--- src/rtl/uart_rx_core_if.sv ---
// Byte-side and pin-side signals of the UART receiver, grouped for port connection.
// The core takes the slave view; the transmitter/consumer side takes the master view.
interface uart_rx_core_if;
    logic       uart_rxd;
    logic [7:0] rout;
    logic       rout_en;
    logic       frame_err;
    logic       rx_busy;

    modport master (
        output uart_rxd,
        input  rout,
        input  rout_en,
        input  frame_err,
        input  rx_busy
    );

    modport slave (
        input  uart_rxd,
        output rout,
        output rout_en,
        output frame_err,
        output rx_busy
    );
endinterface

--- src/rtl/uart_rx_core.sv ---
// 8N1 UART receiver: two-flop input synchronizer and mid-bit sampling FSM that emits
// one-cycle byte strobes, framing-error strobes and a line-busy flag.
module uart_rx_core #(
    parameter int unsigned CLK_DIV = 434
) (
    input  logic           clk,
    input  logic           rst,
    uart_rx_core_if.slave  bus
);
    localparam int unsigned HALF_DIV = CLK_DIV / 2;
    localparam int unsigned CW       = $clog2(CLK_DIV);

    localparam logic [CW-1:0] HALF_LAST = CW'(HALF_DIV - 1);
    localparam logic [CW-1:0] BIT_LAST  = CW'(CLK_DIV - 1);

    localparam logic [2:0] S_IDLE    = 3'd0;
    localparam logic [2:0] S_START   = 3'd1;
    localparam logic [2:0] S_DATA    = 3'd2;
    localparam logic [2:0] S_STOP    = 3'd3;
    localparam logic [2:0] S_BRKWAIT = 3'd4;

    logic          sync1_q, sync2_q;
    logic [2:0]    state_q, state_d;
    logic [CW-1:0] cnt_q, cnt_d;
    logic [2:0]    bit_q, bit_d;
    logic [7:0]    shift_q, shift_d;
    logic [7:0]    rout_q, rout_d;
    logic          rout_en_q, rout_en_d;
    logic          frame_err_q, frame_err_d;
    logic          rxd_s;

    assign rxd_s = sync2_q;

    always_comb begin
        state_d     = state_q;
        cnt_d       = cnt_q;
        bit_d       = bit_q;
        shift_d     = shift_q;
        rout_d      = rout_q;
        rout_en_d   = 1'b0;
        frame_err_d = 1'b0;
        case (state_q)
            S_IDLE: begin
                if (!rxd_s) begin
                    state_d = S_START;
                    cnt_d   = '0;
                end
            end
            S_START: begin
                // Re-check the start bit at its midpoint to reject line glitches.
                if (cnt_q == HALF_LAST) begin
                    cnt_d = '0;
                    if (!rxd_s) begin
                        state_d = S_DATA;
                        bit_d   = '0;
                    end else begin
                        state_d = S_IDLE;
                    end
                end else begin
                    cnt_d = cnt_q + CW'(1);
                end
            end
            S_DATA: begin
                if (cnt_q == BIT_LAST) begin
                    shift_d = {rxd_s, shift_q[7:1]};
                    cnt_d   = '0;
                    bit_d   = bit_q + 3'd1;
                    if (bit_q == 3'd7) begin
                        state_d = S_STOP;
                    end
                end else begin
                    cnt_d = cnt_q + CW'(1);
                end
            end
            S_STOP: begin
                if (cnt_q == BIT_LAST) begin
                    cnt_d = '0;
                    if (rxd_s) begin
                        rout_d    = shift_q;
                        rout_en_d = 1'b1;
                        state_d   = S_IDLE;
                    end else begin
                        frame_err_d = 1'b1;
                        state_d     = S_BRKWAIT;
                    end
                end else begin
                    cnt_d = cnt_q + CW'(1);
                end
            end
            S_BRKWAIT: begin
                if (rxd_s) begin
                    state_d = S_IDLE;
                end
            end
            default: state_d = S_IDLE;
        endcase
    end

    always_ff @(posedge clk) begin
        if (rst) begin
            sync1_q     <= 1'b1;
            sync2_q     <= 1'b1;
            state_q     <= S_IDLE;
            cnt_q       <= '0;
            bit_q       <= '0;
            shift_q     <= '0;
            rout_q      <= '0;
            rout_en_q   <= 1'b0;
            frame_err_q <= 1'b0;
        end else begin
            sync1_q     <= bus.uart_rxd;
            sync2_q     <= sync1_q;
            state_q     <= state_d;
            cnt_q       <= cnt_d;
            bit_q       <= bit_d;
            shift_q     <= shift_d;
            rout_q      <= rout_d;
            rout_en_q   <= rout_en_d;
            frame_err_q <= frame_err_d;
        end
    end

    assign bus.rout      = rout_q;
    assign bus.rout_en   = rout_en_q;
    assign bus.frame_err = frame_err_q;
    assign bus.rx_busy   = (state_q != S_IDLE);
endmodule

--- src/flat_wrapper.sv ---
// flat-port wrapper written by rule: the top's interface ports become plain ports
module uart_rx_core_flat 
#(
    parameter int unsigned CLK_DIV = 434
)
  (clk, rst, bus_uart_rxd, bus_rout, bus_rout_en, bus_frame_err, bus_rx_busy);
  uart_rx_core_if bus_i ();
  input  logic clk;
  input  logic rst;
  input wire logic [$bits(bus_i.uart_rxd)-1:0] bus_uart_rxd;
  output wire logic [$bits(bus_i.rout)-1:0] bus_rout;
  output wire logic [$bits(bus_i.rout_en)-1:0] bus_rout_en;
  output wire logic [$bits(bus_i.frame_err)-1:0] bus_frame_err;
  output wire logic [$bits(bus_i.rx_busy)-1:0] bus_rx_busy;
  assign bus_i.uart_rxd = bus_uart_rxd;
  assign bus_rout = bus_i.rout;
  assign bus_rout_en = bus_i.rout_en;
  assign bus_frame_err = bus_i.frame_err;
  assign bus_rx_busy = bus_i.rx_busy;
  uart_rx_core #(.CLK_DIV(CLK_DIV)) u_core (.clk(clk), .rst(rst), .bus(bus_i));
endmodule
--- config.mk ---
export PLATFORM = ihp-sg13g2
export DESIGN_NAME = uart_rx_core_flat
export DESIGN_NICKNAME = d
export VERILOG_FILES = /design/src/rtl/uart_rx_core_if.sv /design/src/rtl/uart_rx_core.sv /design/src/flat_wrapper.sv
export SDC_FILE = /design/constraint.sdc
export NUM_CORES = 1
export LEC_CHECK = 0
export BUFFER_PORTS_ARGS = -buffer_cell sg13g2_buf_2
export CAP_MARGIN = 20
export CORE_ASPECT_RATIO = 1.5
export CORE_MARGIN = 22
export CORE_UTILIZATION = 44
export DETAILED_ROUTE_END_ITERATION = 10
export PLACE_DENSITY_LB_ADDON = 0.08
export SLEW_MARGIN = 20
export SYNTH_ARGS = -nofsm -noshare
export SYNTH_HDL_FRONTEND = slang
export SYNTH_SLANG_ARGS = --single-unit
--- constraint.sdc ---
create_clock -name clk -period 2.21 [get_ports clk]
set_input_delay 0.3315 -clock clk [delete_from_list [all_inputs] [get_ports clk]]
set_output_delay 0.3315 -clock clk [all_outputs]
set_load 0.03 [all_outputs]
# --- After elaboration in Yosys (flattened, before gate mapping) ---
# Cells that the tools add are included.
# Widths: inputs -> output; s select.
totals:
  output_inout_bits: 11
  ff_bits: 35
  inputBits: 3
classes:
  n_reduce_logical: 11
  muxes: 19
  bitwise: 2
  n_eq_ne: 14
  addsub: 2
op_table:
  columns: ["operator", "count"]
  rows:
  - ["$mux 3", 10]
  - ["$mux 9", 3]
  - ["$pmux 9 s3", 1]
  - ["$pmux 3 s5", 1]
  - ["$ne 2x1->1 const B", 5]
  - ["$add 9x1->9 const B", 1]
  - ["$eq 9x8->1 const B", 1]
  - ["$eq 9x9->1 const B", 1]
  - ["$eq 3x2->1 const B", 2]
  - ["$eq 3x3->1 const B", 2]
  - ["$pmux 3 s2", 1]
  - ["$reduce_and 6->1", 1]
  - ["$reduce_bool 3->1", 2]
  - ["$ne 2x2->1 const B", 2]
  - ["$reduce_and 2->1", 2]
  - ["$reduce_and 4->1", 1]
  - ["$add 3x1->3 const B", 1]
  - ["$eq 3x1->1 const B", 1]
  - ["$logic_not 3->1", 1]
  - ["$reduce_and 3->1", 1]
  - ["$reduce_or 3->1", 1]
  - ["$mux 1", 2]
  - ["$mux 2", 1]
  - ["$not 1->1", 2]
  - ["other kinds (2)", 2]

# --- Longest topological paths before layout ---
# Gate-level depths: netlist of run 1.
depth:
  depth_word: 4
  ltp_mapped: 6
  depth_no_buf: 5

# --- Worst setup path before layout of run 1 ---
# OpenSTA, ideal clock, no wires.
synth_path:
  path_kind: "register -> register"
  startpoint: "register u_core.cnt_q[0]"
  endpoint: "register u_core.rout_q[0], in the netlist u_core.bus.rout[0]"
  path_stages_with_launch: 7
  period_less_slack_ns: 1.175
  path_buffers: 1
  path_slack_ns: 1.035
  setup_time_ns: 0.124
  arrival_time_ns: 1.050
  path_cell_list: "dfrbpq_1 nand3b_1 nor4_2 nand4_1 buf_4 mux2_1 nor2b_1"
synth_between:
  elab_chain_len: 2
synth_lines:
  columns: ["item", "line_no", "text"]
  rows:
  - ["start, declared", "uart_rx_core.sv:24", "logic [CW-1:0] cnt_q, cnt_d;"]
  - ["start signal, assigned", "uart_rx_core.sv:114", "cnt_q <= cnt_d;"]
  - ["$eq 9x9->1", "uart_rx_core.sv:76", "if (cnt_q == BIT_LAST) begin"]
  - ["$reduce_and 3->1 (no source line)", null, null]
  - ["end signal, assigned", "uart_rx_core.sv:117", "rout_q <= rout_d;"]
  - ["end, declared", "uart_rx_core.sv:27", "logic [7:0] rout_q, rout_d;"]
# No other way between the ends.
# A chain may end at the register's enable or synchronous reset.

# --- Worst setup path in the final report of run 1 ---
layout_path:
  startpoint: "register u_core.cnt_q[0]"
  endpoint: "register u_core.rout_q[2], in the netlist u_core.bus.rout[2]"
# The elaborated chain is that of the path after synthesis.

==> impl_results.md, run 1 <==
* Status: complete, no violations
* Routed length per instance at 21.5 um
* CTS tree: done
* RD Place Congestion at between 0.4 and 0.5
* Synthesis-to-finish area growth at 16.3%
* # Max-Cap Violations at 0
* Initial core utilization at 45.8%
* Drt initial violations at 74
* Leak Pwr at 219 nW
* Full die area at 17100 um^2
* Setup TNS Final at 0 ns
* Num Clock Sinks at 35
* Metal2 usage at 14.0%
* Worst-path fanout max at 8
* Worst vdd ir at 7870 uV
* Clock-pin slew on the worst setup and hold paths at 0.04 ns
* Most frequent cells in the layout: dfrbpq_1 (35), tiehi (35), nor2b_1 (18)
* Avg Cell Area, Syn at 17.7 um^2
* Share of cells above drive strength 1 at 10.8%
* Count of cell types in the netlist at 31
* Tcrit/Tclk final at 77.0%
* Peak Freq at 0.588 GHz
* Slew Viols, Final at 0
* Drt first pass iters at 4
* IO Port Bufs at 13
* HP Class: in -> reg
* Worst-Skew Late Latency at 0.23 ns
* Most Crowded Layer GR: Metal2
* Yosys warning count at 1
* Worst slew pin tran at 0.415 ns
* Pre-CTS setup slack at 0.512 ns
* Placed cell count at around 240
* Chip width at 114 um
* Post-Layout Cell Count at 249
* Post-synthesis cell count at 185
* Cells resized by post-CTS repair at 0
* Ant. Diodes at 0
* Tmin final at between 1.5 and 2 ns
* DIE HEIGHT at between 100 and 150 um
* DRC at 0
* FP Rows at 27
* Critical path class: reg -> reg
* Final Hold Vio Count at 0
* Arrival time worst endpoint at 1.81 ns
* Number of fill cells at between 400 and 500
* Gr ovfl total at 0
* Final setup viols at 0
* I/O pin cnt at 14
* HPWL Detailed at 4230 um
* Netlist Area Pre-Place at between 3000 and 4000 um^2
* Largest net degree at the start of global routing at 9
* Metal3 global-route usage at 6.41%
* Post CTS Setup Buffer Count at 0
* Util after Layout at around 53%
* Total GRT Usage at 4.88%
* Metal4 Use GR at 0%
* Core Area at 7150 um^2
* Pwr Density at 335 nW/um^2
* Initial antenna violation count at 0
* Crit path capture type: flop
* CP required at 2.31 ns
* Global-route wire length before repair at 8680 um
* Seq/Total Area, Yosys at 52.3%
* CP Launch Type: flop
* Clock Skew at 0.00236 ns
* RSZ-0062 raised after global routing: false
* Final worst slack at 0.508 ns
* Number of CTS-inserted buffers at 9
* Vias in the first global route at between 1000 and 1500
* Hold bufs inserted after CTS at 0
* Max-fanout violation count at 0
* Tapcell count at 0
* Area leader, netlist: dfrbpq_1
* Slew margin rel. at 83.4%
* Antenna-violating nets left at 0
* Routed vias/inst at between 5 and 6
* Smallest hold slack at 0.266 ns
* Max Root-Sink Buffers at 2
* Htree depth at 3
* Via count at about 1400
* Synth top area cells: dfrbpq_1 (52%), mux2_1 (8.9%), nor2b_1 (5.0%)
* Nets@finish at approximately 250
* Root Driver: buf_4
* Final wirelength at 5360 um
* Synth top area share at between 50% and 60%
* Synthesized flop and latch total at 35
## flip-flops by register name, indices dropped and copies added, names as in the netlist
register and cells:
u_core.bit_q 3, u_core.sync1_q 1, u_core.rxd_s 1, u_core.bus.frame_err 1, u_core.cnt_q 9, u_core.shift_q 8
u_core.bus.rout 8, u_core.bus.rout_en 1, u_core.state_q 3
## final timing paths
path | start | endpoint | slack (ns) | depth (start not counted)
worst min-delay path | rst | u_core.cnt_q[2] | 0.27 | 2
worst max-delay path | u_core.cnt_q[0] | u_core.bus.rout[2] | 0.51 | 6
worst min register to register | u_core.sync1_q | u_core.rxd_s | 0.29 | 1
worst max register to register | u_core.cnt_q[0] | u_core.bus.rout[2] | 0.51 | 6
## synthesized netlist by cell type, drive strengths merged
library cell	n
xor2	1
a21oi	9
nor2b	18
a21o	3
dfrbpq	35
nor2	14
nor4	11
nand2b	7
nand3b	1
nor3	9
a221oi	1
or4	1
nand3	4
buf	7
xnor2	6
inv	4
o21ai	4
and3	1
and2	2
or2	11
tiehi	1
a22oi	2
nand4	3
nand2	13
mux2	17
## report_power, final
group,total [mW],switching (mW),internal (mW)
sequential,0.873,0.00867,0.865
clock,0.304,0.149,0.156
combinational,0.0998,0.0659,0.0338
## stage by stage
stage	total power [mW]	area (um^2)
after floorplan	0.956	3530
after global placement	0.982	3650
after detailed placement	0.983	3650
after CTS	1.29	3810
after global routing	1.33	3810
final	1.28	3810
## cell type report
class	instances	area, um^2	share of cell area [%]
Multi-Input combinational cell	138	1470	38.6
Clock inverter	5	27.2	0.714
Sequential cell	35	1710	45.0
Clock buffer	9	131	3.43
Timing Repair Buffer	23	191	5.00
Inverter	4	21.8	0.571
Tie cell	35	254	6.66
## cells by family after synthesis
logic type	share of synthesized area (%)
AOI/OAI and AO/OA	5.86
xor gates and xnor gates	3.10
buffers and inverters	2.55
DFF	52.3
muxes	9.46
other	0.221
and+or+nand+nor	26.5
## per-layer routing
| layer | wire length (um) | up-vias | share of wire (%) |
|---|---|---|---|
| Metal3 | 2000 | 39 | 37 |
| Metal2 | 3150 | 588 | 59 |
| Metal1 | - | 760 | - |
| Metal5 | 0 | - | 0 |
| Metal4 | 215 | 0 | 4.0 |
## worst max-delay path, cell delays in order, from the launching register on
cell,delay [ns]
dfrbpq_1,0.26
nand3b_1,0.17
nor4_2,0.25
nand4_1,0.44
buf_1,0.22
mux2_1,0.16
nor2b_1,0.08
(Power assumes the default switching activity.)
==> run 2, diff against run 1 <==
Settings changed: ABC_AREA set to 1.
Clock period 2.21 ns to 1.43 ns, I/O delays scaled along.
==> run 2 against run 1 <==
Compared with the run above: critical path type unchanged; non-clock buffer count is 1 higher; combinational power grew to 4.0 times the previous value; routed wire length is 1.5% lower; via count is 8.7% higher; core utilization is 0.13 points lower; first-iteration DRC count is 38% higher; die area is 0.44% lower.
==> impl_results.md, run 2 <==
* Chip width at 114 um (about the same)
* RD Place Congestion at 0.472 (was 0.475)
* Number of CTS-inserted buffers at 9 (unchanged)
* Peak Freq at 0.795 GHz (was 0.588 GHz)
* Vias in the first global route at 1456 (was 1402)
* Final Hold Vio Count at 0 (unchanged)
* Pwr Density at 597 nW/um^2 (was 335 nW/um^2)
* Worst-Skew Late Latency at 0.22 ns (was 0.23 ns)
* Antenna-violating nets left at 0 (unchanged)
* Worst vdd ir at 7110 uV (was 7870 uV)
* Yosys warning count at 1 (unchanged)
* Nets@finish at 285 (was 249)
* Ant. Diodes at 0 (unchanged)
* Sw Share at 23.3% (was 17.5%)
* Final worst slack at 0.173 ns (was 0.508 ns)
* Hold Crit Start: bus_uart_rxd (was rst)
* Post-synth top cells: dfrbpq_1 (35), nand2_1 (33), nor2_1 (26), inv_1 (22), o21ai_1 (22) (was dfrbpq_1 (35), nor2b_1 (18), mux2_1 (16), nor2_1 (14), nand2_1 (12))
* Drt initial violations at 102 (was 74)
* Via count at 1508 (was 1387)
* Metal3 global-route usage at 6.27% (was 6.41%)
* Post CTS Setup Buffer Count at 0 (unchanged)
* IO Port Bufs at 13 (unchanged)
* Htree depth at 3 (unchanged)
* Status: complete, no violations (unchanged)
* Synthesized flop and latch total at 35 (unchanged)
* Routed vias/inst at 5.29 (was 5.57)
* HP Class: in -> reg (unchanged)
* Share of cells above drive strength 1 at 14.7% (was 10.8%)
* Metal2 usage at 13.6% (was 14.0%)
* Core Area at 7150 um^2 (unchanged)
* Max reg flops at 9 (unchanged)
* Dpl cell area at 3650 um^2 (about the same)
* Largest stage delay on the critical path at 0.26 ns (was 0.44 ns)
* Int Pwr at 1.74 mW (was 1.05 mW)
* Tmin final at 1.26 ns (was 1.70 ns)
* CP required at 1.53 ns (was 2.31 ns)
* Metal4 Use GR at 0.143% (was 0%)
* Synth top area share at 52.6% (was 52.3%)
* Clk pwr share at 20.7% (was 23.8%)
* Clock Skew at 0.00582 ns (was 0.00236 ns)
* FP Rows at 27 (unchanged)
* Net switching power at 0.529 mW (was 0.223 mW)
* Slowest cell on crit path: dfrbpq_1 (was nand4_1)
* Tapcell count at 0 (unchanged)
* Total Power at 2.27 mW (was 1.28 mW)
* I/O pin cnt at 14 (unchanged)
* Tcrit/Tclk final at 87.9% (was 77.0%)
* DRC at 0 (unchanged)
* Slew Viols, Final at 0 (unchanged)
* Max Root-Sink Buffers at 2 (unchanged)
* Fin area at 3800 um^2 (was 3810 um^2)
* Gr ovfl total at 0 (unchanged)
* Arrival time worst endpoint at 1.36 ns (was 1.81 ns)
* Leak Pwr at 214 nW (was 219 nW)
* Pre-CTS setup slack at 0.217 ns (was 0.512 ns)
* Num Clock Sinks at 35 (unchanged)
* Crit. Startpoint: u_core.state_q[0] (was u_core.cnt_q[0])
* CTS tree: done (unchanged)
* Slew margin rel. at 89.0% (was 83.4%)
* # Max-Cap Violations at 0 (unchanged)
* Seq pwr share at 61.9% (was 68.4%)
* Final wirelength at 5290 um (was 5360 um)
* Crit-path leading delay family: simple AND/OR/NAND/NOR gates (unchanged)
* Most Crowded Layer GR: Metal2 (unchanged)
* Max-fanout violation count at 0 (unchanged)
* Critical path class: reg -> reg (unchanged)
* Initial antenna violation count at 0 (unchanged)
* HPWL Detailed at 4170 um (was 4230 um)
* Root Driver: buf_4 (unchanged)
* Worst-path fanout max at 8 (unchanged)
* Smallest hold slack at 0.146 ns (was 0.266 ns)
* DIE HEIGHT at 149 um (was 150 um)
* Drt first pass iters at 4 (unchanged)
* Cells resized by post-CTS repair at 0 (unchanged)
* Most frequent cells in the layout: dfrbpq_1 (35), tiehi (35), nand2_1 (33) (was dfrbpq_1 (35), tiehi (35), nor2b_1 (18))
* Total GRT Usage at 4.77% (was 4.88%)
* Hold bufs inserted after CTS at 0 (unchanged)
* Largest net degree at the start of global routing at 9 (unchanged)
* Count of cell types in the netlist at 22 (was 31)
* Cells along the critical path: inv_4, nor3_1, nand2_2, nor2_2, buf_1, o21ai_1, a21oi_2 (was nand3b_1, nor4_2, nand4_1, buf_1, mux2_1, nor2b_1)
* RSZ-0062 raised after global routing: false (unchanged)
* R2r startpoint: u_core.state_q[0] (was u_core.cnt_q[0])
* Gate power share at 17.4% (was 7.8%)
* Initial core utilization at 45.5% (was 45.8%)
* CP Buf/Inv Count at 2 (was 1)
* Routed length per instance at 18.5 um (was 21.5 um)
* Avg Cell Area, Syn at 15.0 um^2 (was 17.7 um^2)
* Global-route wire length before repair at 8530 um (was 8680 um)
* Netlist Area Pre-Place at 3260 um^2 (was 3280 um^2)
* Post-synthesis cell count at 217 (was 185)
* Setup TNS Final at 0 ns (unchanged)
* Synthesis-to-finish area growth at 16.8% (was 16.3%)
* Full die area at 17100 um^2 (about the same)
* Worst slew pin tran at 0.275 ns (was 0.415 ns)
* Synth top area cells: dfrbpq_1 (53%), nand2_1 (7.4%), o21ai_1 (6.1%) (was dfrbpq_1 (52%), mux2_1 (8.9%), nor2b_1 (5.0%))
* Crit path capture type: flop (unchanged)
* Most flop-heavy register: u_core.cnt_q (unchanged)
* Clock-pin slew on the worst setup and hold paths at 0.04 ns (about the same)
* Seq/Total Area, Yosys at 52.6% (was 52.3%)
* CP Launch Type: flop (unchanged)
* Final setup viols at 0 (unchanged)
* Count leader, synth: dfrbpq_1 (unchanged)
* Top FF cell, synth: dfrbpq_1 (unchanged)
* Area leader, netlist: dfrbpq_1 (unchanged)
run 2: layout make-up:
class / instances / area, um^2
repair buffers: 24 / 201
clock inverters: 5 / 27.2
inverters: 27 / 171
flip-flops and latches: 35 / 1710
tie cells: 35 / 254
multi-input cells: 150 / 1300
clock buffers: 9 / 131
fillers: 452 / 3350
run 2: worst paths after layout:
path | endpoint | slack (ns) | depth (start not counted)
worst min-delay path | u_core.sync1_q | 0.15 | 2
worst max-delay path | u_core.bus.rout[4] | 0.17 | 7
worst max register to register | u_core.bus.rout[4] | 0.17 | 7
worst min register to register | u_core.rxd_s | 0.27 | 1
run 2: cells by family (layout without fill, tap and decap cells):
family	Yosys count	in the layout	share of synthesized area, %
other	1	35	0.223
DFF	35	35	52.6
buffers and inverters	31	65	7.08
xor gates and xnor gates	2	2	0.891
AOI/OAI and AO/OA	45	45	13.0
and+or+nand+nor	103	103	26.1
run 2: routing by layer:
layer | part of all wire [%] | wire (um)
Metal5 | 0 | 0
Metal2 | 60 | 3180
Metal4 | 2.5 | 134
Metal3 | 37 | 1970
run 2: through the flow:
step | std cells | utilization (%)
after floorplan | 251 | -
after global placement | 271 | 51.0
after detailed placement | 271 | 51.0
after CTS | 285 | 53.2
after global routing | 285 | 53.2
final | 285 | 53.2
run 2: power by group through the flow:
stage,clock network [mW],registers [mW],logic [mW]
after global routing,0.528,1.41,0.440
after global placement,0,1.42,0.394
after CTS,0.490,1.40,0.393
after floorplan,0,1.41,0.299
after detailed placement,0,1.42,0.391
final,0.471,1.41,0.395
run 2: worst reg2reg max path: cells and delay by family, from the launching register on:
kind                   cells  stage delay (ns)
flip-flops                 1             0.26
AND/OR/NAND/NOR            3             0.45
buffers and inverters      2             0.26
AO/OA/AOI/OAI              2             0.17
==> run 3, diff against run 2 <==
Settings changed: CORE_UTILIZATION 44 to 53.
==> run 3 against run 2 <==
Compared with the run above: maximum frequency rose by 2.1%; combinational power is 3% lower; highest routed layer unchanged; final cell count decreased by 0.35%; routed wire length fell by 3.0%; worst setup slack better by 0.026 ns; clock skew shrank 0.0030 ns; hold slack gained 0.0096 ns; largest power group unchanged; sequential cell count is the same.
==> impl_results.md, run 3 (same netlist as run 2, synthesis figures left out) <==
* Ant. Diodes at 0 (unchanged)
* # Max-Cap Violations at 0 (unchanged)
* DRC at 0 (unchanged)
* Slew margin rel. at 90.0% (was 89.0%)
* Critical path class: reg -> reg (unchanged)
* Arrival time worst endpoint at 1.33 ns (was 1.36 ns)
* Synthesis-to-finish area growth at 16.5% (was 16.8%)
* Max-fanout violation count at 0 (unchanged)
* Worst vdd ir at 6760 uV (was 7110 uV)
* Number of CTS-inserted buffers at 9 (unchanged)
* Global-route wire length before repair at 8420 um (was 8530 um)
* IO Port Bufs at 13 (unchanged)
* Metal3 Routed Length at 1780 um (was 1970 um)
* Drt initial violations at 67 (was 102)
* Largest net degree at the start of global routing at 9 (unchanged)
* Pwr Density at 592 nW/um^2 (was 597 nW/um^2)
* DRT Metal2 WL at 3230 um (was 3180 um)
* Crit path capture type: flop (unchanged)
* Total Power at 2.24 mW (was 2.27 mW)
* Slowest cell on crit path: dfrbpq_1 (unchanged)
* Root Driver: buf_4 (unchanged)
* Post CTS Setup Buffer Count at 0 (unchanged)
* Num Clock Sinks at 35 (unchanged)
* Drt first pass iters at 5 (was 4)
* RD Place Congestion at 0.470 (was 0.472)
* Hold Crit Start: bus_uart_rxd (unchanged)
* Total GRT Usage at 5.08% (was 4.77%)
* Most frequent cells in the layout: dfrbpq_1 (35), tiehi (35), nand2_1 (33) (unchanged)
* Share of cells above drive strength 1 at 14.4% (was 14.7%)
* Worst slew pin tran at 0.250 ns (was 0.275 ns)
* Chip width at 108 um (was 114 um)
* Tapcell count at 0 (unchanged)
* Most flop-heavy register: u_core.cnt_q (unchanged)
* R2r startpoint: u_core.state_q[0] (unchanged)
* Util after Layout at 62.9% (was 53.2%)
* Largest stage delay on the critical path at 0.26 ns (about the same)
* Routed Metal4 length at 106 um (was 134 um)
* Max Root-Sink Buffers at 2 (unchanged)
* Initial antenna violation count at 0 (unchanged)
* Initial core utilization at 54.0% (was 45.5%)
* Routed length per instance at 18.0 um (was 18.5 um)
* CP required at 1.53 ns (about the same)
* Worst-Skew Late Latency at 0.22 ns (about the same)
* RSZ-0062 raised after global routing: false (unchanged)
* Tmin final at 1.23 ns (was 1.26 ns)
* Slew Viols, Final at 0 (unchanged)
* FP Rows at 25 (was 27)
* Routed vias/inst at 5.13 (was 5.29)
* Tcrit/Tclk final at 86.1% (was 87.9%)
* Hold bufs inserted after CTS at 0 (unchanged)
* Setup TNS Final at 0 ns (unchanged)
* Nets@finish at 284 (was 285)
* Crit. Startpoint: u_core.state_q[0] (unchanged)
* Status: complete, no violations (unchanged)
* Via count at 1457 (was 1508)
* HPWL Detailed at 4110 um (was 4170 um)
* Antenna-violating nets left at 0 (unchanged)
* Clock-pin slew on the worst setup and hold paths at 0.04 ns (about the same)
* Leak Pwr at 149 nW (was 214 nW)
* Full die area at 15100 um^2 (was 17100 um^2)
* Clock Skew at 0.00287 ns (was 0.00582 ns)
* I/O pin cnt at 14 (unchanged)
* Htree depth at 3 (unchanged)
* Max reg flops at 9 (unchanged)
* DIE HEIGHT at 140 um (was 149 um)
* Final Hold Vio Count at 0 (unchanged)
* Cells resized by post-CTS repair at 0 (unchanged)
* Cells along the critical path: inv_4, nor3_1, nand2_2, nor2_2, buf_1, o21ai_1, a21oi_2 (unchanged)
* Gr ovfl total at 0 (unchanged)
* Vias in the first global route at 1477 (was 1456)
* CP Launch Type: flop (unchanged)
* Final setup viols at 0 (unchanged)
* HP Class: in -> reg (unchanged)
* Core Area at 6030 um^2 (was 7150 um^2)
* Peak Freq at 0.812 GHz (was 0.795 GHz)
* Worst-path fanout max at 8 (unchanged)
* Final wirelength at 5120 um (was 5290 um)
* CTS tree: done (unchanged)
[run 3: changes by cell type in the layout (fill, tap and decap cells not counted), sizes merged]
| cell | delta |
|---|---|
| buf | -1 |
[run 3: final timing paths]
| kind | endpoint | depth (start not counted) | slack, ns |
|---|---|---|---|
| worst min-delay path | u_core.sync1_q | 2 | 0.16 |
| worst min register to register | u_core.rxd_s | 1 | 0.27 |
| worst max-delay path | u_core.bus.rout[5] | 7 | 0.20 |
| worst max register to register | u_core.bus.rout[5] | 7 | 0.20 |
[run 3: worst max-delay path: cells and delay by family, from the launching register on]
family	cells	cell delay, ns
simple gates	3	0.41
flops	1	0.26
compound gates	2	0.17
buf+inv	2	0.26
[run 3: report_power, final]
part           switching [mW]  total (mW)  internal (mW)
sequential             0.0383        1.41           1.37
combinational           0.253       0.382          0.130
clock                   0.215       0.456          0.240
total                   0.506        2.24           1.74
[run 3: final cells by class]
class | instances | area, um^2
Clock buffer | 9 | 131
Timing Repair Buffer | 23 | 192
Multi-Input combinational cell | 150 | 1300
Inverter | 27 | 171
Tie cell | 35 | 254
Sequential cell | 35 | 1710
Clock inverter | 5 | 27.2
Fill cell | 349 | 2240
[run 3: routing by layer]
layer   global-route usage, %  share of wire (%)  up-vias
Metal3                   6.55                 35       16
Metal5                      0                  0        -
Metal1                      -                  -      823
Metal4                      0                2.1        0
Metal2                   15.1                 63      618
[run 3: metrics by stage]
| stage | std cells | cell area [um^2] | setup WS [ns] | hold slack [ns] |
|---|---|---|---|---|
| global route | 284 | 3790 | 0.0524 | 0.149 |
| global placement | 270 | 3640 | 0.238 | 0.259 |
| detailed placement | 270 | 3640 | 0.216 | 0.259 |
| finish | 284 | 3790 | 0.199 | 0.156 |
| floorplan | 251 | 3500 | 0.361 | 0.253 |
| CTS | 284 | 3790 | 0.203 | 0.145 |
